[src/rtl/ycbcr422_to_rgb.sv]
// 4:2:2 YCbCr to 8-bit RGB converter: pairs even/odd beats and issues both pixels through a 5-stage matrix pipeline.
// Optional YCBCR422_DROP_CNT_EN adds a saturating orphan-drop counter on o_drop_cnt.
module ycbcr422_to_rgb #(
  parameter int SCALE = 8,
  parameter int K_R   = 291,
  parameter int K_GB  = 101,
  parameter int K_GR  = 148,
  parameter int K_B   = 520
) (
  input  logic       clk,
  input  logic       rst_n,
  input  logic       i_valid,
  input  logic       i_sol,
  input  logic [7:0] i_y,
  input  logic [7:0] i_c,
  output logic       o_valid,
  output logic       o_sol,
  output logic [7:0] o_r,
  output logic [7:0] o_g,
  output logic [7:0] o_b,
  output logic       o_drop
`ifdef YCBCR422_DROP_CNT_EN
  ,
  output logic [15:0] o_drop_cnt
`endif
);

  typedef enum logic {PH_EVEN, PH_ODD} phase_e;
  typedef enum logic [1:0] {IS_IDLE, IS_PIX0, IS_PIX1} issue_e;

  localparam logic signed [18:0] KR_C  = 19'(K_R);
  localparam logic signed [18:0] KGB_C = 19'(K_GB);
  localparam logic signed [18:0] KGR_C = 19'(K_GR);
  localparam logic signed [18:0] KB_C  = 19'(K_B);
  localparam logic signed [19:0] RND_C = 20'sd1 <<< (SCALE - 1);

  // Even-beat hold and the completed pair; the pair stays stable while the next even beat lands.
  phase_e phase_q, phase_d;
  logic [7:0] y0_q, y0_d, cb_q, cb_d;
  logic       sol_q, sol_d;
  logic [7:0] py0_q, py0_d, py1_q, py1_d, pcb_q, pcb_d, pcr_q, pcr_d;
  logic       psol_q, psol_d;
  logic       drop_q, drop_d;

  issue_e     iss_q, iss_d;
  logic       iv_q, iv_d, isol_q, isol_d;
  logic [7:0] iy_q, iy_d, icb_q, icb_d, icr_q, icr_d;

  logic              s1_v_q, s1_v_d, s1_sol_q, s1_sol_d;
  logic [7:0]        s1_y_q, s1_y_d;
  logic signed [8:0] s1_dcb_q, s1_dcb_d, s1_dcr_q, s1_dcr_d;

  logic               s2_v_q, s2_v_d, s2_sol_q, s2_sol_d;
  logic [7:0]         s2_y_q, s2_y_d;
  logic signed [18:0] s2_pr_q, s2_pr_d, s2_pgb_q, s2_pgb_d;
  logic signed [18:0] s2_pgr_q, s2_pgr_d, s2_pb_q, s2_pb_d;

  logic               s3_v_q, s3_v_d, s3_sol_q, s3_sol_d;
  logic signed [19:0] s3_r_q, s3_r_d, s3_g_q, s3_g_d, s3_b_q, s3_b_d;
  logic signed [19:0] ybase, sum_r, sum_g, sum_b;

  logic       o_valid_q, o_valid_d, o_sol_q, o_sol_d;
  logic [7:0] o_r_q, o_r_d, o_g_q, o_g_d, o_b_q, o_b_d;
  logic       odd_beat;

`ifdef YCBCR422_DROP_CNT_EN
  logic [15:0] drop_cnt_q, drop_cnt_d;
`endif

  function automatic logic [7:0] clamp8(input logic signed [19:0] v);
    if (v < 0)            return 8'd0;
    else if (v > 20'sd255) return 8'd255;
    else                  return v[7:0];
  endfunction

  // NOTE: every signal assigned here gets a default first, so no path can infer a latch.
  always_comb begin
    phase_d  = phase_q;
    y0_d     = y0_q;
    cb_d     = cb_q;
    sol_d    = sol_q;
    py0_d    = py0_q;
    py1_d    = py1_q;
    pcb_d    = pcb_q;
    pcr_d    = pcr_q;
    psol_d   = psol_q;
    drop_d   = 1'b0;
    odd_beat = 1'b0;
    if (i_valid) begin
      unique case (phase_q)
        PH_EVEN: begin
          y0_d    = i_y;
          cb_d    = i_c;
          sol_d   = i_sol;
          phase_d = PH_ODD;
        end
        PH_ODD: begin
          if (i_sol) begin
            // A new line started before the pair closed: the held even beat is an orphan.
            drop_d = 1'b1;
            y0_d   = i_y;
            cb_d   = i_c;
            sol_d  = 1'b1;
          end else begin
            odd_beat = 1'b1;
            py0_d    = y0_q;
            pcb_d    = cb_q;
            psol_d   = sol_q;
            py1_d    = i_y;
            pcr_d    = i_c;
            phase_d  = PH_EVEN;
          end
        end
        default: phase_d = PH_EVEN;
      endcase
    end
  end

  always_comb begin
    iss_d  = odd_beat ? IS_PIX0 : ((iss_q == IS_PIX0) ? IS_PIX1 : IS_IDLE);
    iv_d   = (iss_q != IS_IDLE);
    isol_d = (iss_q == IS_PIX0) && psol_q;
    iy_d   = (iss_q == IS_PIX1) ? py1_q : py0_q;
    icb_d  = pcb_q;
    icr_d  = pcr_q;

    s1_v_d   = iv_q;
    s1_sol_d = isol_q;
    s1_y_d   = iy_q;
    s1_dcb_d = signed'({1'b0, icb_q}) - 9'sd128;
    s1_dcr_d = signed'({1'b0, icr_q}) - 9'sd128;

    s2_v_d   = s1_v_q;
    s2_sol_d = s1_sol_q;
    s2_y_d   = s1_y_q;
    s2_pr_d  = KR_C  * 19'(s1_dcr_q);
    s2_pgb_d = KGB_C * 19'(s1_dcb_q);
    s2_pgr_d = KGR_C * 19'(s1_dcr_q);
    s2_pb_d  = KB_C  * 19'(s1_dcb_q);

    ybase    = signed'(20'(s2_y_q)) <<< SCALE;
    sum_r    = ybase + 20'(s2_pr_q) + RND_C;
    sum_g    = ybase - 20'(s2_pgb_q) - 20'(s2_pgr_q) + RND_C;
    sum_b    = ybase + 20'(s2_pb_q) + RND_C;
    s3_v_d   = s2_v_q;
    s3_sol_d = s2_sol_q;
    s3_r_d   = sum_r >>> SCALE;
    s3_g_d   = sum_g >>> SCALE;
    s3_b_d   = sum_b >>> SCALE;

    // Colour outputs hold their last value between valid pixels.
    o_valid_d = s3_v_q;
    o_sol_d   = s3_v_q && s3_sol_q;
    o_r_d     = s3_v_q ? clamp8(s3_r_q) : o_r_q;
    o_g_d     = s3_v_q ? clamp8(s3_g_q) : o_g_q;
    o_b_d     = s3_v_q ? clamp8(s3_b_q) : o_b_q;
  end

`ifdef YCBCR422_DROP_CNT_EN
  always_comb begin
    drop_cnt_d = drop_cnt_q;
    if (drop_q && (drop_cnt_q != 16'hFFFF)) drop_cnt_d = drop_cnt_q + 16'd1;
  end

  always_ff @(posedge clk or negedge rst_n) begin
    if (!rst_n) drop_cnt_q <= '0;
    else        drop_cnt_q <= drop_cnt_d;
  end

  assign o_drop_cnt = drop_cnt_q;
`endif

  // NOTE: sequential state uses non-blocking assignments only, so all stages see pre-edge values.
  always_ff @(posedge clk or negedge rst_n) begin
    if (!rst_n) begin
      phase_q <= PH_EVEN;
      y0_q <= '0; cb_q <= '0; sol_q <= 1'b0;
      py0_q <= '0; py1_q <= '0; pcb_q <= '0; pcr_q <= '0; psol_q <= 1'b0;
      drop_q <= 1'b0;
      iss_q <= IS_IDLE;
      iv_q <= 1'b0; isol_q <= 1'b0; iy_q <= '0; icb_q <= '0; icr_q <= '0;
      s1_v_q <= 1'b0; s1_sol_q <= 1'b0; s1_y_q <= '0; s1_dcb_q <= '0; s1_dcr_q <= '0;
      s2_v_q <= 1'b0; s2_sol_q <= 1'b0; s2_y_q <= '0;
      s2_pr_q <= '0; s2_pgb_q <= '0; s2_pgr_q <= '0; s2_pb_q <= '0;
      s3_v_q <= 1'b0; s3_sol_q <= 1'b0; s3_r_q <= '0; s3_g_q <= '0; s3_b_q <= '0;
      o_valid_q <= 1'b0; o_sol_q <= 1'b0; o_r_q <= '0; o_g_q <= '0; o_b_q <= '0;
    end else begin
      phase_q <= phase_d;
      y0_q <= y0_d; cb_q <= cb_d; sol_q <= sol_d;
      py0_q <= py0_d; py1_q <= py1_d; pcb_q <= pcb_d; pcr_q <= pcr_d; psol_q <= psol_d;
      drop_q <= drop_d;
      iss_q <= iss_d;
      iv_q <= iv_d; isol_q <= isol_d; iy_q <= iy_d; icb_q <= icb_d; icr_q <= icr_d;
      s1_v_q <= s1_v_d; s1_sol_q <= s1_sol_d; s1_y_q <= s1_y_d;
      s1_dcb_q <= s1_dcb_d; s1_dcr_q <= s1_dcr_d;
      s2_v_q <= s2_v_d; s2_sol_q <= s2_sol_d; s2_y_q <= s2_y_d;
      s2_pr_q <= s2_pr_d; s2_pgb_q <= s2_pgb_d; s2_pgr_q <= s2_pgr_d; s2_pb_q <= s2_pb_d;
      s3_v_q <= s3_v_d; s3_sol_q <= s3_sol_d; s3_r_q <= s3_r_d; s3_g_q <= s3_g_d; s3_b_q <= s3_b_d;
      o_valid_q <= o_valid_d; o_sol_q <= o_sol_d; o_r_q <= o_r_d; o_g_q <= o_g_d; o_b_q <= o_b_d;
    end
  end

  assign o_valid = o_valid_q;
  assign o_sol   = o_sol_q;
  assign o_r     = o_r_q;
  assign o_g     = o_g_q;
  assign o_b     = o_b_q;
  assign o_drop  = drop_q;

endmodule

[config.mk]
export PLATFORM = asap7
export DESIGN_NAME = ycbcr422_to_rgb
export DESIGN_NICKNAME = d
export VERILOG_FILES = /design/src/rtl/ycbcr422_to_rgb.sv
export SDC_FILE = /design/constraint.sdc
export NUM_CORES = 1
export LEC_CHECK = 0
export ABC_AREA = 1
export BUFFER_PORTS_ARGS = -buffer_cell BUFx4_ASAP7_75t_R
export CAP_MARGIN = 10
export CORE_ASPECT_RATIO = 0.6
export CORE_MARGIN = 1
export CORE_UTILIZATION = 35
export CORNER = BC
export DETAILED_ROUTE_END_ITERATION = 10
export GPL_TIMING_DRIVEN = 0
export PLACE_DENSITY = 0.51
export SKIP_CTS_REPAIR_TIMING = 1
export SLEW_MARGIN = 20
export SYNTH_ARGS = -nofsm -noshare
export SYNTH_HDL_FRONTEND = slang
export SYNTH_SLANG_ARGS = --single-unit
[constraint.sdc]
# times in ps, capacitances in fF
create_clock -name clk -period 390 [get_ports clk]
set_input_delay 78 -clock clk [delete_from_list [all_inputs] [get_ports clk]]
set_output_delay 78 -clock clk [all_outputs]
set_load 3 [all_outputs]
# [After elaboration in Yosys (flattened, before gate mapping)]
# Index checks and enable logic that the tools add are counted.
[word_totals] ff_bits=250 inputBits=20 out_inout_bits=27 word_cells=89
[classes] n_addsub=9 mul=4 order_cmp=6 n_eq_ne=3 muxes=22 bitwise=2 reduce_logical=5
[ops] op="8-bit two-way mux" n=9
[ops] op="17-bit by 19-bit adder with 20-bit output" n=2
[ops] op="20-bit by 9-bit adder with 20-bit output, second input constant" n=2
[ops] op="12-bit by 9-bit greater-than comparator with 1-bit output, second input constant" n=3
[ops] op="12-bit by 1-bit less-than comparator with 1-bit output, second input constant" n=3
[ops] op="8-bit case mux with 2 select lines" n=2
[ops] op="19-bit by 9-bit adder with 20-bit output, second input constant" n=1
[ops] op="10-bit by 9-bit multiplier with 19-bit output, first input constant" n=1
[ops] op="18-bit by 18-bit subtractor with 19-bit output" n=1
[ops] op="17-bit by 17-bit subtractor with 18-bit output" n=1
[ops] op="8-bit by 8-bit subtractor with 9-bit output, second input constant" n=2
[ops] op="8-bit by 9-bit multiplier with 17-bit output, first input constant" n=1
[ops] op="7-bit by 9-bit multiplier with 16-bit output, first input constant" n=1
[ops] op="8-bit by 9-bit multiplier with 16-bit output, first input constant" n=1
[ops] op="1-bit two-way mux" n=7
[ops] op="2-bit two-way mux" n=2
[ops] op="1-bit case mux with 2 select lines" n=2
[ops] op="3-bit AND reduction" n=1
[ops] op="2-bit by 1-bit equality test with 1-bit output, second input constant" n=1
[ops] op="2-bit equality test, second input constant" n=1
[ops] op="1-bit logical AND" n=2
[ops] op="2-bit inequality test, second input constant" n=1
[ops] op="1-bit inverter" n=2
[ops] op="2-bit AND reduction" n=1
[ops] op="2-bit nonzero test" n=1

# [Depth between registers and ports, before layout]
# Gate-level depths: netlist (run 1).
[logic_depth] ltp_word=4 mapped_depth=15 ltp_nobuf=14

# [Worst setup path after synthesis (run 1)]
# OpenSTA, ideal clock, no wires.
[synth_timing] path_type="reg2reg" from="register s1_dcb_q[2]" to="register s2_pgb_q[12]" setup_ps=14.7 arrival_time_ps=327.7 required_ps=375.3 path_slack_ps=47.7 path_stages_with_launch=14 path_buffers=1 synth_period_minus_slack_ps=342.3 path_cell_list="DFFASRHQNx1 BUFx4f XNOR2x2 INVx1 AO21x1 XOR2x2 FAx1 XOR2x2 FAx1 OA21x2 OAI21x1 NAND2x1 OAI21x1 XOR2x2"
[synth_between] elab_chain_len=1
[synth_rtl] element="start: declaration" line="51" source="logic signed [8:0] s1_dcb_q, s1_dcb_d, s1_dcr_q, s1_dcr_d;"
[synth_rtl] element="start signal: assignment" line="182" source="s1_v_q <= 1'b0; s1_sol_q <= 1'b0; s1_y_q <= '0; s1_dcb_q <= '0; s1_dcr_q <= '0;"
[synth_rtl] element="start signal: assignment" line="195" source="s1_dcb_q <= s1_dcb_d; s1_dcr_q <= s1_dcr_d;"
[synth_rtl] element="8-bit by 9-bit multiplier with 17-bit output" line="137" source="s2_pgb_d = KGB_C * 19'(s1_dcb_q);"
[synth_rtl] element="net s2_pgb_d[12]" line="55" source="logic signed [18:0] s2_pr_q, s2_pr_d, s2_pgb_q, s2_pgb_d;"
[synth_rtl] element="end signal: assignment" line="197" source="s2_pr_q <= s2_pr_d; s2_pgb_q <= s2_pgb_d; s2_pgr_q <= s2_pgr_d; s2_pb_q <= s2_pb_d;"
[synth_rtl] element="end: declaration" line="55"
# The timed path passes the listed nets, and every way through them passes these cells.
# A chain may end at the register's enable or synchronous reset.

# [Worst setup path after layout (run 1)]
# Same ends and word-level chain as after synthesis.

==> key figures, run 1 <==
Run status
  • Status: finished clean

Setup path
  • Worst Path Max Fanout: 10
  • Crit path DAT: 410 ps
  • Critical path type: register to register
  • Crit-path cells: BUFx4f, XNOR2x2, INVx1, AO21x1, XOR2x2, FAx1, XOR2x2, FAx1, OA21x2, OAI21x1, NAND2x1, OAI21x1, XOR2x2
  • CP Capture Type: register
  • Delay of the slowest critical-path stage: 54 ps
  • R2R depth: 13
  • Setup crit start kind: register
  • Worst path slowest cell: DFFASRHQNx1
  • Reg2Reg Setup Slack: 24 ps
  • WP data required: 434 ps
  • Worst Path Buf+Inv: 2
  • CP most frequent cell: XOR2x2
  • Top Family by Delay on Critical Path: XOR/XNOR gates
  • Reg2reg end: s2_pgb_q[12]$_DFF_PN0_
  • FF-to-FF Start: s1_dcb_q[2]$_DFF_PN0_

Finish
  • Fin cells: 1638
  • Final nets: 1524
  • P&R area growth vs syn: 13.7%
  • Filler cells: 2492
  • Layout cell share with drive strength beyond 1: 23.3%
  • Post-layout util: 40.6%
  • Sequential Area: 86.1 sq um
  • Commonest non-fill, non-tap cells in the layout: DFFASRHQNx1, TIEHIx1, INVx1
  • Diodes inserted: 0
  • Multi-input gate area: 81.8 sq um

Yosys
  • Register area share after synthesis: 47.7%
  • Cells after synthesis: 1182
  • Post-Syn Area per Cell: 0.153 sq um
  • Yosys warns: 1
  • Synth Register Bits: 227
  • Main synth FF type: DFFASRHQNx1
  • Ys async rst share: 100%
  • Mapped cell area: 181 sq um
  • Yosys cell types: 41

Routing
  • DRC viols: 0
  • DR vias: 9926
  • DRT Pass-1 Iters: 4
  • Initial DRC count: 291
  • Wire length per cell: 1.85 microns
  • Total wire length: 3.03 mm
  • Vias per inst: 6.06
  • Antenna Nets Post-Route: 0

Clocking
  • TritonCTS clock tree: built
  • H-tree depth: 1
  • TritonCTS Sinks: 227
  • Total CTS buffers: 13
  • Worst-path clk slew: 16 ps
  • Clock latency on the worst-skew pair: 62 ps
  • CTS root buffer: BUFx8
  • Longest Clk Path Bufs: 3

Timing
  • RSZ-0062 raised after global routing: no
  • Pins Over Slew Limit: 0
  • Crit share post-route: 93.7%
  • Clock skew: 6.55 ps
  • Setup Viol. Count Final: 0
  • Final hold vios: 0
  • Tmin final: 366 ps
  • Worst slew margin: 44.6%
  • Fmax: 2740 MHz
  • Setup TNS: 0 ps
  • Slew @ Worst Pin: 177 ps

Floorplanning
  • Chip Width: 31.3 microns
  • Starting Density: 35.7%
  • Die area: 614 sq um
  • Die Y: 19.6 microns
  • Core Area: 506 sq um
  • Row cnt: 64
  • Ports: 47

GRT
  • Total grt overflow: 0
  • Global routing's busiest layer: M2
  • M4 GRT Util: 1.35%
  • M2 Use GR: 18.0%
  • Largest net degree at the start of global routing: 90
  • Tot GR Track Use: 6.11%
  • Vias in the first global route: 8984
  • First-pass GRT wire length: 4.86 mm
  • Grt M3 use: 10.2%

Place
  • Post-Place Cells: 1617
  • Post-DP HPWL: 2.40 mm
  • I/O Buffers: 46
  • Placer Congestion: 0.543

Min path
  • Hold Path Class: input port to asynchronous set/reset pin

Power
  • IR drop worst, VDD: 6.51 mV
  • Leakage: 103 nW
  • Pwr/cell area: 25600 nW/um^2

Job
  • Max-cap violations: 0
-- kinds of logic (layout without fill, tap and decap cells) --
group,count (synthesis),count (layout),share of synthesized area (%)
and+or+nand+nor,332,332,16.9
adders and majority gates,40,40,4.24
AOI/OAI and AO/OA,206,206,12.2
buffers and inverters,241,310,6.96
other,1,227,0.0242
xor gates and xnor gates,135,135,12.0
DFF,227,227,47.7
-- layout make-up --
class | instances | share of cell area [%]
repair buffers | 48 | 2.62
flip-flops and latches | 227 | 41.9
tie cells | 227 | 4.84
multi-input cells | 713 | 39.9
clock inverters | 7 | 0.405
clock buffers | 14 | 1.90
inverters | 205 | 4.53
plain buffers | 36 | 1.60
well taps | 161 | 2.29
-- state kept, by name (all words and copies together), names as in the netlist, 10 cells and up --
name	flops
s2_pr_q	11
s3_g_q	11
s2_pgr_q	12
s2_pb_q	10
s2_pgb_q	15
s3_r_q	12
s3_b_q	12
-- worst max path at each step --
stage / slack, ps / start / cells after the start / endpoint
after CTS: 25 / s1_dcb_q[2]$_DFF_PN0_ / 13 / s2_pgb_q[12]$_DFF_PN0_
final: 24 / s1_dcb_q[2]$_DFF_PN0_ / 13 / s2_pgb_q[12]$_DFF_PN0_
after floorplan: 48 / s1_dcb_q[2]$_DFF_PN0_ / 13 / s2_pgb_q[12]$_DFF_PN0_
after detailed placement: 27 / s1_dcr_q[7]$_DFF_PN0_ / 13 / s2_pr_q[14]$_DFF_PN0_
after global placement: 25 / s1_dcr_q[7]$_DFF_PN0_ / 13 / s2_pr_q[14]$_DFF_PN0_
after global routing: 10 / s1_dcr_q[7]$_DFF_PN0_ / 13 / s2_pr_q[14]$_DFF_PN0_
-- per-layer routing --
metal | share of wire (%) | vias up | routed length [microns]
M1 | - | 3887 | -
M2 | 52 | 5742 | 1580
M3 | 41 | 254 | 1250
M4 | 5.1 | 43 | 154
M5 | 1.5 | 0 | 45
M6 | 0 | 0 | 0
M7 | 0 | - | 0
-- power by group --
part           total (W)  switching (W)  leakage, nW  internal (W)
sequential       0.00144       0.000173         26.1       0.00127
combinational    0.00320        0.00161         72.6       0.00159
clock           0.000602       0.000310         4.33      0.000292
total            0.00524        0.00209          103       0.00315
-- stage by stage --
step	cell area (sq um)	hold slack [ps]	setup slack [ps]	total power (W)
detailed placement	200	26.1	26.9	0.00469
floorplan	190	25.5	47.7	0.00428
global placement	200	25.8	25.3	0.00468
finish	205	16.5	24.4	0.00524
CTS	205	21.5	24.5	0.00530
global route	205	15.7	10.4	0.00546
-- synth_stat cells, types with 6 or more instances --
cell,n,area [sq um]
AND2x2,48,4.20
NOR2x1,120,10.5
BUFx2,25,1.82
AOI22x1,6,0.875
FAx1,33,6.74
AO22x1,26,3.41
OAI21x1,34,3.97
OA21x2,16,1.63
DFFASRHQNx1,227,86.1
AO21x1,84,7.35
AOI21x1,31,3.62
AND3x1,26,2.27
NAND2x2,7,1.02
XOR2x2,110,17.6
OR2x2,10,0.875
NAND2x1,103,9.01
INVx1,191,8.35
XNOR2x2,19,3.05
MAJx2,7,0.919
NAND3x1,6,0.962
INVx2,10,0.583
(Power assumes the default switching activity.)
==> run 2: changes to the inputs <==
Settings changed: GPL_TIMING_DRIVEN 0 to default.
==> run 2 against run 1 <==
  * Total power shrank 0.53%
  * Die area is the same
  * Critical path depth grew 1
  * Core utilization shrank 0.38 points
  * Combinational power shrank 1%
  * Clock skew shrank 0.096 ps
  * Global-route usage shrank 0.13 points
  * Count of clock-buffer cells in the layout grew 3
  * Largest cell class unchanged
  * Largest power group unchanged
  * Highest routed layer unchanged
==> key figures, run 2 (synthesis gave the netlist of run 1 again) <==
Timing
  • RSZ-0062 raised after global routing: no
  • Worst Hold Margin: 26.5 ps (+9.95 ps)
  • Setup Viol. Count Final: 0 (unchanged)
  • Tmin final: 356 ps (-9.36 ps)
  • Fmax: 2810 MHz (+2.6%)
  • Pins Over Slew Limit: 0 (unchanged)
  • Slew @ Worst Pin: 108 ps (-69.4 ps)
  • Final hold vios: 0 (unchanged)
  • Clock skew: 6.45 ps (-0.0957 ps)
  • Crit share post-route: 91.3% (-2.4 points)
  • Worst slew margin: 66.3% (+22 points)
  • Setup TNS: 0 ps (unchanged)

Floorplanning
  • Starting Density: 35.7% (unchanged)
  • Die Y: 19.6 microns (unchanged)
  • Ports: 47 (unchanged)
  • Die area: 614 sq um (unchanged)
  • Row cnt: 64 (unchanged)
  • Core Area: 506 sq um (unchanged)
  • Chip Width: 31.3 microns (unchanged)

Routing
  • DR vias: 9902 (-0.24%)
  • Antenna Nets Post-Route: 0 (unchanged)
  • DRC viols: 0 (unchanged)
  • DRT Pass-1 Iters: 4 (unchanged)
  • Initial DRC count: 265 (-8.9%)
  • WL M4: 157 microns (+1.9%)
  • M3 Routed Length: 1.20 mm (-4.5%)
  • Routed length on M2: 1.55 mm (-1.8%)
  • Total wire length: 2.95 mm (-2.6%)
  • Wire length per cell: 1.82 microns (-1.7%)
  • Vias per inst: 6.10 (+0.68%)

Setup path
  • Crit path DAT: 405 ps (-5 ps)
  • Setup crit start kind: register
  • CP Capture Type: register
  • Crit path from: s1_dcb_q[2]$_DFF_PN0_
  • Worst Path Max Fanout: 8 (-2)
  • FF-to-FF Start: s1_dcb_q[2]$_DFF_PN0_
  • Critical path type: register to register
  • WP data required: 439 ps (+4 ps)

Finish
  • P&R area growth vs syn: 12.6%
  • Diodes inserted: 0 (unchanged)
  • Multi-input gate area: 81.8 sq um (unchanged)
  • Design Area, Final: 203 sq um (-0.93%)
  • Filler cells: 2540 (+1.9%)
  • Layout cell share with drive strength beyond 1: 22.5% (-0.79 points)
  • Reg with most FFs: s2_pgb_q
  • Commonest non-fill, non-tap cells in the layout: DFFASRHQNx1, TIEHIx1, INVx1
  • Sequential Area: 86.1 sq um (unchanged)
  • Fin cells: 1623 (-0.92%)
  • Final nets: 1511 (-0.85%)
  • Max reg flops: 15 (unchanged)

Power
  • Clock power frac: 11.2% (-0.3 points)
  • Int Pwr: 0.00316 W (+0.23%)
  • Combinational power share: 60.7% (-0.3 points)
  • P_sw: 0.00206 W (-1.7%)
  • Design Power: 0.00522 W (-0.53%)
  • Pwr/cell area: 25700 nW/um^2 (+0.41%)
  • Leakage: 101 nW (-1.5%)
  • Sequential share of power: 28.1% (+0.6 points)
  • IR drop worst, VDD: 6.42 mV (-1.3%)
  • Sw Share: 39.5% (-0.46 points)

Clocking
  • Clock latency on the worst-skew pair: 62 ps (about the same)
  • Total CTS buffers: 12 (-1)
  • TritonCTS Sinks: 227 (unchanged)
  • H-tree depth: 1 (unchanged)
  • Worst-path clk slew: 14 ps (-2 ps)
  • CTS root buffer: BUFx8
  • TritonCTS clock tree: built
  • Longest Clk Path Bufs: 3 (unchanged)

Job
  • Max-cap violations: 0 (unchanged)

Place
  • Post-Place Cells: 1605 (-0.74%)
  • Placed cell area: 199 sq um (-0.73%)
  • Post-DP HPWL: 2.37 mm (-1.3%)
  • I/O Buffers: 46 (unchanged)
  • Placer Congestion: 0.553 (+1.9%)

Min path
  • HP Start: icb_q[7]$_DFF_PN0_
  • Hold Path Class: register to register

GRT
  • First-pass GRT wire length: 4.75 mm (-2.3%)
  • Total grt overflow: 0 (unchanged)
  • Vias in the first global route: 8937 (-0.52%)
  • Tot GR Track Use: 5.98% (-0.13 points)
  • Largest net degree at the start of global routing: 57 (-37%)

Run status
  • Status: finished clean
## run 2: worst max-delay path, cell delays in order (launching register included)
cell,delay (ps)
DFFASRHQNx1,68
XNOR2x2,34
INVx1,6
AO21x1,18
AOI22x1,13
FAx1,57
XOR2x2,31
AND3x1,20
INVx1,10
NAND2x1,11
OA21x2,19
OAI21x1,10
NAND2x1,11
OAI21x1,8
XOR2x2,24
## run 2: cell type report
cell class                 instances  area share, %
multi-input combinational        713           40.3
clock buffer                      17           2.06
tie                              227           4.88
timing repair buffer              72           3.54
sequential                       227           42.3
clock inverter                     1         0.0502
tap                              161           2.31
inverter                         205           4.57
## run 2: final timing paths
path                                     endpoint  slack (ps)  cells past startpoint
setup / recovery           s2_pgb_q[12]$_DFF_PN0_          34                     14
hold reg to reg             s1_dcb_q[7]$_DFF_PN0_          26                      0
hold / removal              s1_dcb_q[7]$_DFF_PN0_          26                      0
max in group asynchronous     y0_q[7]$_DFFE_PN0P_         270                      2
setup reg to reg           s2_pgb_q[12]$_DFF_PN0_          34                     14
min in group asynchronous      o_g[2]$_DFFE_PN0P_          33                      1
## run 2: power by group through the flow
stage	logic, W	registers, W	clock network, W
final	0.00316	0.00147	0.000587
after global routing	0.00333	0.00148	0.000626
after CTS	0.00319	0.00147	0.000601
after detailed placement	0.00319	0.00149	0
after global placement	0.00318	0.00149	0
after floorplan	0.00283	0.00144	0
## run 2: metrics by stage
step	util (%)	setup slack [ps]
CTS	40.2	30.8
floorplan	-	47.7
detailed placement	39.3	34.9
global placement	39.3	36.8
global route	40.2	15.0
finish	40.2	33.8
## run 2: layer usage
layer	share of wire (%)	track usage [%]
M6	0	0
M3	41	9.64
M5	1.7	0.732
M7	0	0
M4	5.3	1.30
M2	52	18.0
==> run 3: changes to the inputs <==
Settings changed: ABC_AREA 1 to default, CTS_CLUSTER_SIZE from default to 16.
==> run 3 against run 2 <==
  * Register-to-register slack got worse by 20 ps
  * Cell count shrank 1.5%
  * Hold slack worse by 7.4 ps
  * Total power is 5.7% higher
  * Combinational power grew 3%
  * Routed wire length up 3.8%
==> key figures, run 3 <==
Run status
  • Status: finished clean

Timing
  • RSZ-0062 raised after global routing: no
  • Setup TNS: 0 ps (unchanged)
  • Final hold vios: 0 (unchanged)
  • Fmax: 2660 MHz (-5.4%)
  • Worst slew margin: 53.5% (-13 points)
  • Pins Over Slew Limit: 0 (unchanged)
  • Crit share post-route: 96.5% (+5.2 points)
  • Tmin final: 377 ps (+20.3 ps)
  • Setup Viol. Count Final: 0 (unchanged)
  • Clock skew: 6.18 ps (-0.268 ps)
  • Slew @ Worst Pin: 149 ps (+40.9 ps)

Yosys
  • Post-Syn Area per Cell: 0.156 sq um (+2.4%)
  • Yosys warns: 1 (unchanged)
  • Yosys cell types: 43 (+4.9%)
  • Register area share after synthesis: 47.4% (-0.26 points)
  • Mapped cell area: 182 sq um (+0.56%)
  • Top-count cell post-synth: DFFASRHQNx1
  • Yosys top cell by area: DFFASRHQNx1
  • Ys async rst share: 100% (unchanged)
  • Main synth FF type: DFFASRHQNx1
  • Top cells by count, synth: DFFASRHQNx1, INVx1, AO21x1
  • Synth Register Bits: 227 (unchanged)
  • Top cells by area, synth: DFFASRHQNx1, XNOR2x2, AO21x1
  • Synth top area share: 47.4% (-0.26 points)
  • Cells after synthesis: 1161 (-1.8%)

Job
  • Max-cap violations: 0 (unchanged)

Setup path
  • Worst Path Buf+Inv: 3 (+1)
  • WP data required: 449 ps (+10 ps)
  • Setup crit start kind: register
  • Top Family by Delay on Critical Path: adder cells
  • Crit path DAT: 435 ps (+30 ps)
  • Worst path slowest cell: DFFASRHQNx1
  • Crit-path cells: XNOR2x2, XNOR2x2, FAx1, XOR2x2, FAx1, INVx1, FAx1, BUFx3, NAND2x1, AO21x1, INVx1, MAJx2, OA211x2, OR2x2, OR4x1
  • Delay of the slowest critical-path stage: 46 ps (-22 ps)
  • Worst Path Max Fanout: 3 (-5)
  • CP most frequent cell: FAx1
  • Critical path type: register to register
  • CP Capture Type: register

Place
  • Placer Congestion: 0.559 (+1.0%)
  • Placed cell area: 200 sq um (+0.28%)
  • I/O Buffers: 46 (unchanged)
  • Post-DP HPWL: 2.32 mm (-2.2%)

Routing
  • Initial DRC count: 355 (+34%)
  • WL M4: 179 microns (+14%)
  • DRC viols: 0 (unchanged)
  • DRT Pass-1 Iters: 3 (-1)
  • M3 Routed Length: 1.30 mm (+8.4%)
  • Routed length on M2: 1.55 mm (about the same)
  • Vias per inst: 6.46 (+5.9%)
  • Total wire length: 3.07 mm (+3.8%)
  • Wire length per cell: 1.92 microns (+5.5%)
  • Antenna Nets Post-Route: 0 (unchanged)
  • DR vias: 10.3k (+4.3%)

Finish
  • Diodes inserted: 0 (unchanged)
  • Post-layout util: 40.0% (-0.17 points)
  • Multi-input gate area: 83.1 sq um (+1.6%)
  • Sequential Area: 86.1 sq um (unchanged)
  • Commonest non-fill, non-tap cells in the layout: DFFASRHQNx1, TIEHIx1, INVx1
  • Max reg flops: 15 (unchanged)
  • Design Area, Final: 206 sq um (+1.3%)
  • Reg with most FFs: s2_pgb_q
  • P&R area growth vs syn: 13.5%
  • Layout cell share with drive strength beyond 1: 29.6% (+7.1 points)
  • Final nets: 1488 (-1.5%)
  • Filler cells: 2479 (-2.4%)

Floorplanning
  • Die Y: 19.6 microns (+0.25%)
  • Row cnt: 65 (+1.6%)
  • Starting Density: 35.3% (-0.42 points)
  • Die area: 617 sq um (+0.51%)
  • Core Area: 515 sq um (+1.7%)
  • Chip Width: 31.4 microns (+0.26%)
  • Ports: 47 (unchanged)

Clocking
  • Clock latency on the worst-skew pair: 66 ps (+4 ps)
  • Worst-path clk slew: 11 ps (-4 ps)
  • H-tree depth: 1 (unchanged)
  • Longest Clk Path Bufs: 3 (unchanged)
  • TritonCTS Sinks: 227 (unchanged)
  • TritonCTS clock tree: built
  • Total CTS buffers: 18 (+6)
  • CTS root buffer: BUFx8

GRT
  • Largest net degree at the start of global routing: 67 (+18%)
  • First-pass GRT wire length: 4.91 mm (+3.5%)
  • Tot GR Track Use: 6.05% (+0.076 points)
  • Total grt overflow: 0 (unchanged)
  • Vias in the first global route: 9179 (+2.7%)

Power
  • IR drop worst, VDD: 8.68 mV (+35%)
  • Int Pwr: 0.00353 W (+12%)
  • Sequential share of power: 27.5% (-0.6 points)
  • Leakage: 106 nW (+4.1%)
  • P_sw: 0.00198 W (-3.9%)
  • Design Power: 0.00551 W (+5.7%)
  • Pwr/cell area: 26800 nW/um^2 (+4.3%)
  • Clock power frac: 13.2% (+2.0 points)
  • Combinational power share: 59.3% (-1.4 points)
  • Sw Share: 35.9% (-3.6 points)

Min path
  • Hold Path Class: input port to asynchronous set/reset pin
## run 3: cell count changes after synthesis, sizes merged, moves of 23 or more
cell	delta
BUF	+23
XOR2	-74
NOR2	-72
NAND2	-60
MAJ	+29
XNOR2	+71
OAI21	-25
OA21	+24
INV	-32
OR3	+26
## run 3: cell type report
cell class	count	area share [%]
flip-flops and latches	227	41.8
clock inverters	1	0.170
inverters	173	3.70
repair buffers	87	4.12
well taps	163	2.31
multi-input cells	701	40.4
clock buffers	19	2.75
tie cells	227	4.82
## run 3: final timing paths
| check | from | to | slack (ps) | cells after the start |
|---|---|---|---|---|
| min in group clk | icr_q[7]$_DFF_PN0_ | s1_dcr_q[7]$_DFF_PN0_ | 26 | 0 |
| hold reg to reg | icr_q[7]$_DFF_PN0_ | s1_dcr_q[7]$_DFF_PN0_ | 26 | 0 |
| hold / removal | rst_n | o_r[4]$_DFFE_PN0P_ | 19 | 1 |
| setup reg to reg | s1_dcb_q[1]$_DFF_PN0_ | s2_pgb_q[12]$_DFF_PN0_ | 13 | 15 |
| max in group asynchronous | rst_n | cb_q[1]$_DFFE_PN0P_ | 250 | 2 |
| setup / recovery | s1_dcb_q[1]$_DFF_PN0_ | s2_pgb_q[12]$_DFF_PN0_ | 13 | 15 |
## run 3: routing by layer
layer	share of wire (%)	up-vias	track usage, %
M7	0	-	0
M6	0	0	0
M5	1.3	0	0.652
M4	5.8	31	1.39
M3	42	364	10.4
M2	50	5966	17.4
M1	-	3967	-
## run 3: stage by stage
step	hold WS (ps)	instances	setup slack, ps
after global routing	17.4	1598	0.949
final	19.1	1598	13.5
after global placement	26.4	1574	10.4
after CTS	21.7	1594	-0.321
after floorplan	25.5	1387	-4.51
after detailed placement	26.5	1574	6.61
## run 3: power groups by stage
stage	sequential [W]	combinational, W	clock [W]
finish	0.00151	0.00327	0.000730
global route	0.00153	0.00343	0.000774
CTS	0.00152	0.00328	0.000745
detailed placement	0.00154	0.00328	0
global placement	0.00154	0.00327	0
floorplan	0.00148	0.00293	0
## run 3: cells by family (layout without fill, tap and decap cells)
logic type	Yosys count	count (layout)	share of synthesized area, %
adder cells (fa/ha/maj)	69	69	6.31
buffers and inverters	232	280	6.78
XOR/XNOR	132	132	11.7
other	1	227	0.0241
AND/OR/NAND/NOR	263	263	13.1
AO/OA/AOI/OAI	237	237	14.7
flip-flops	227	227	47.4
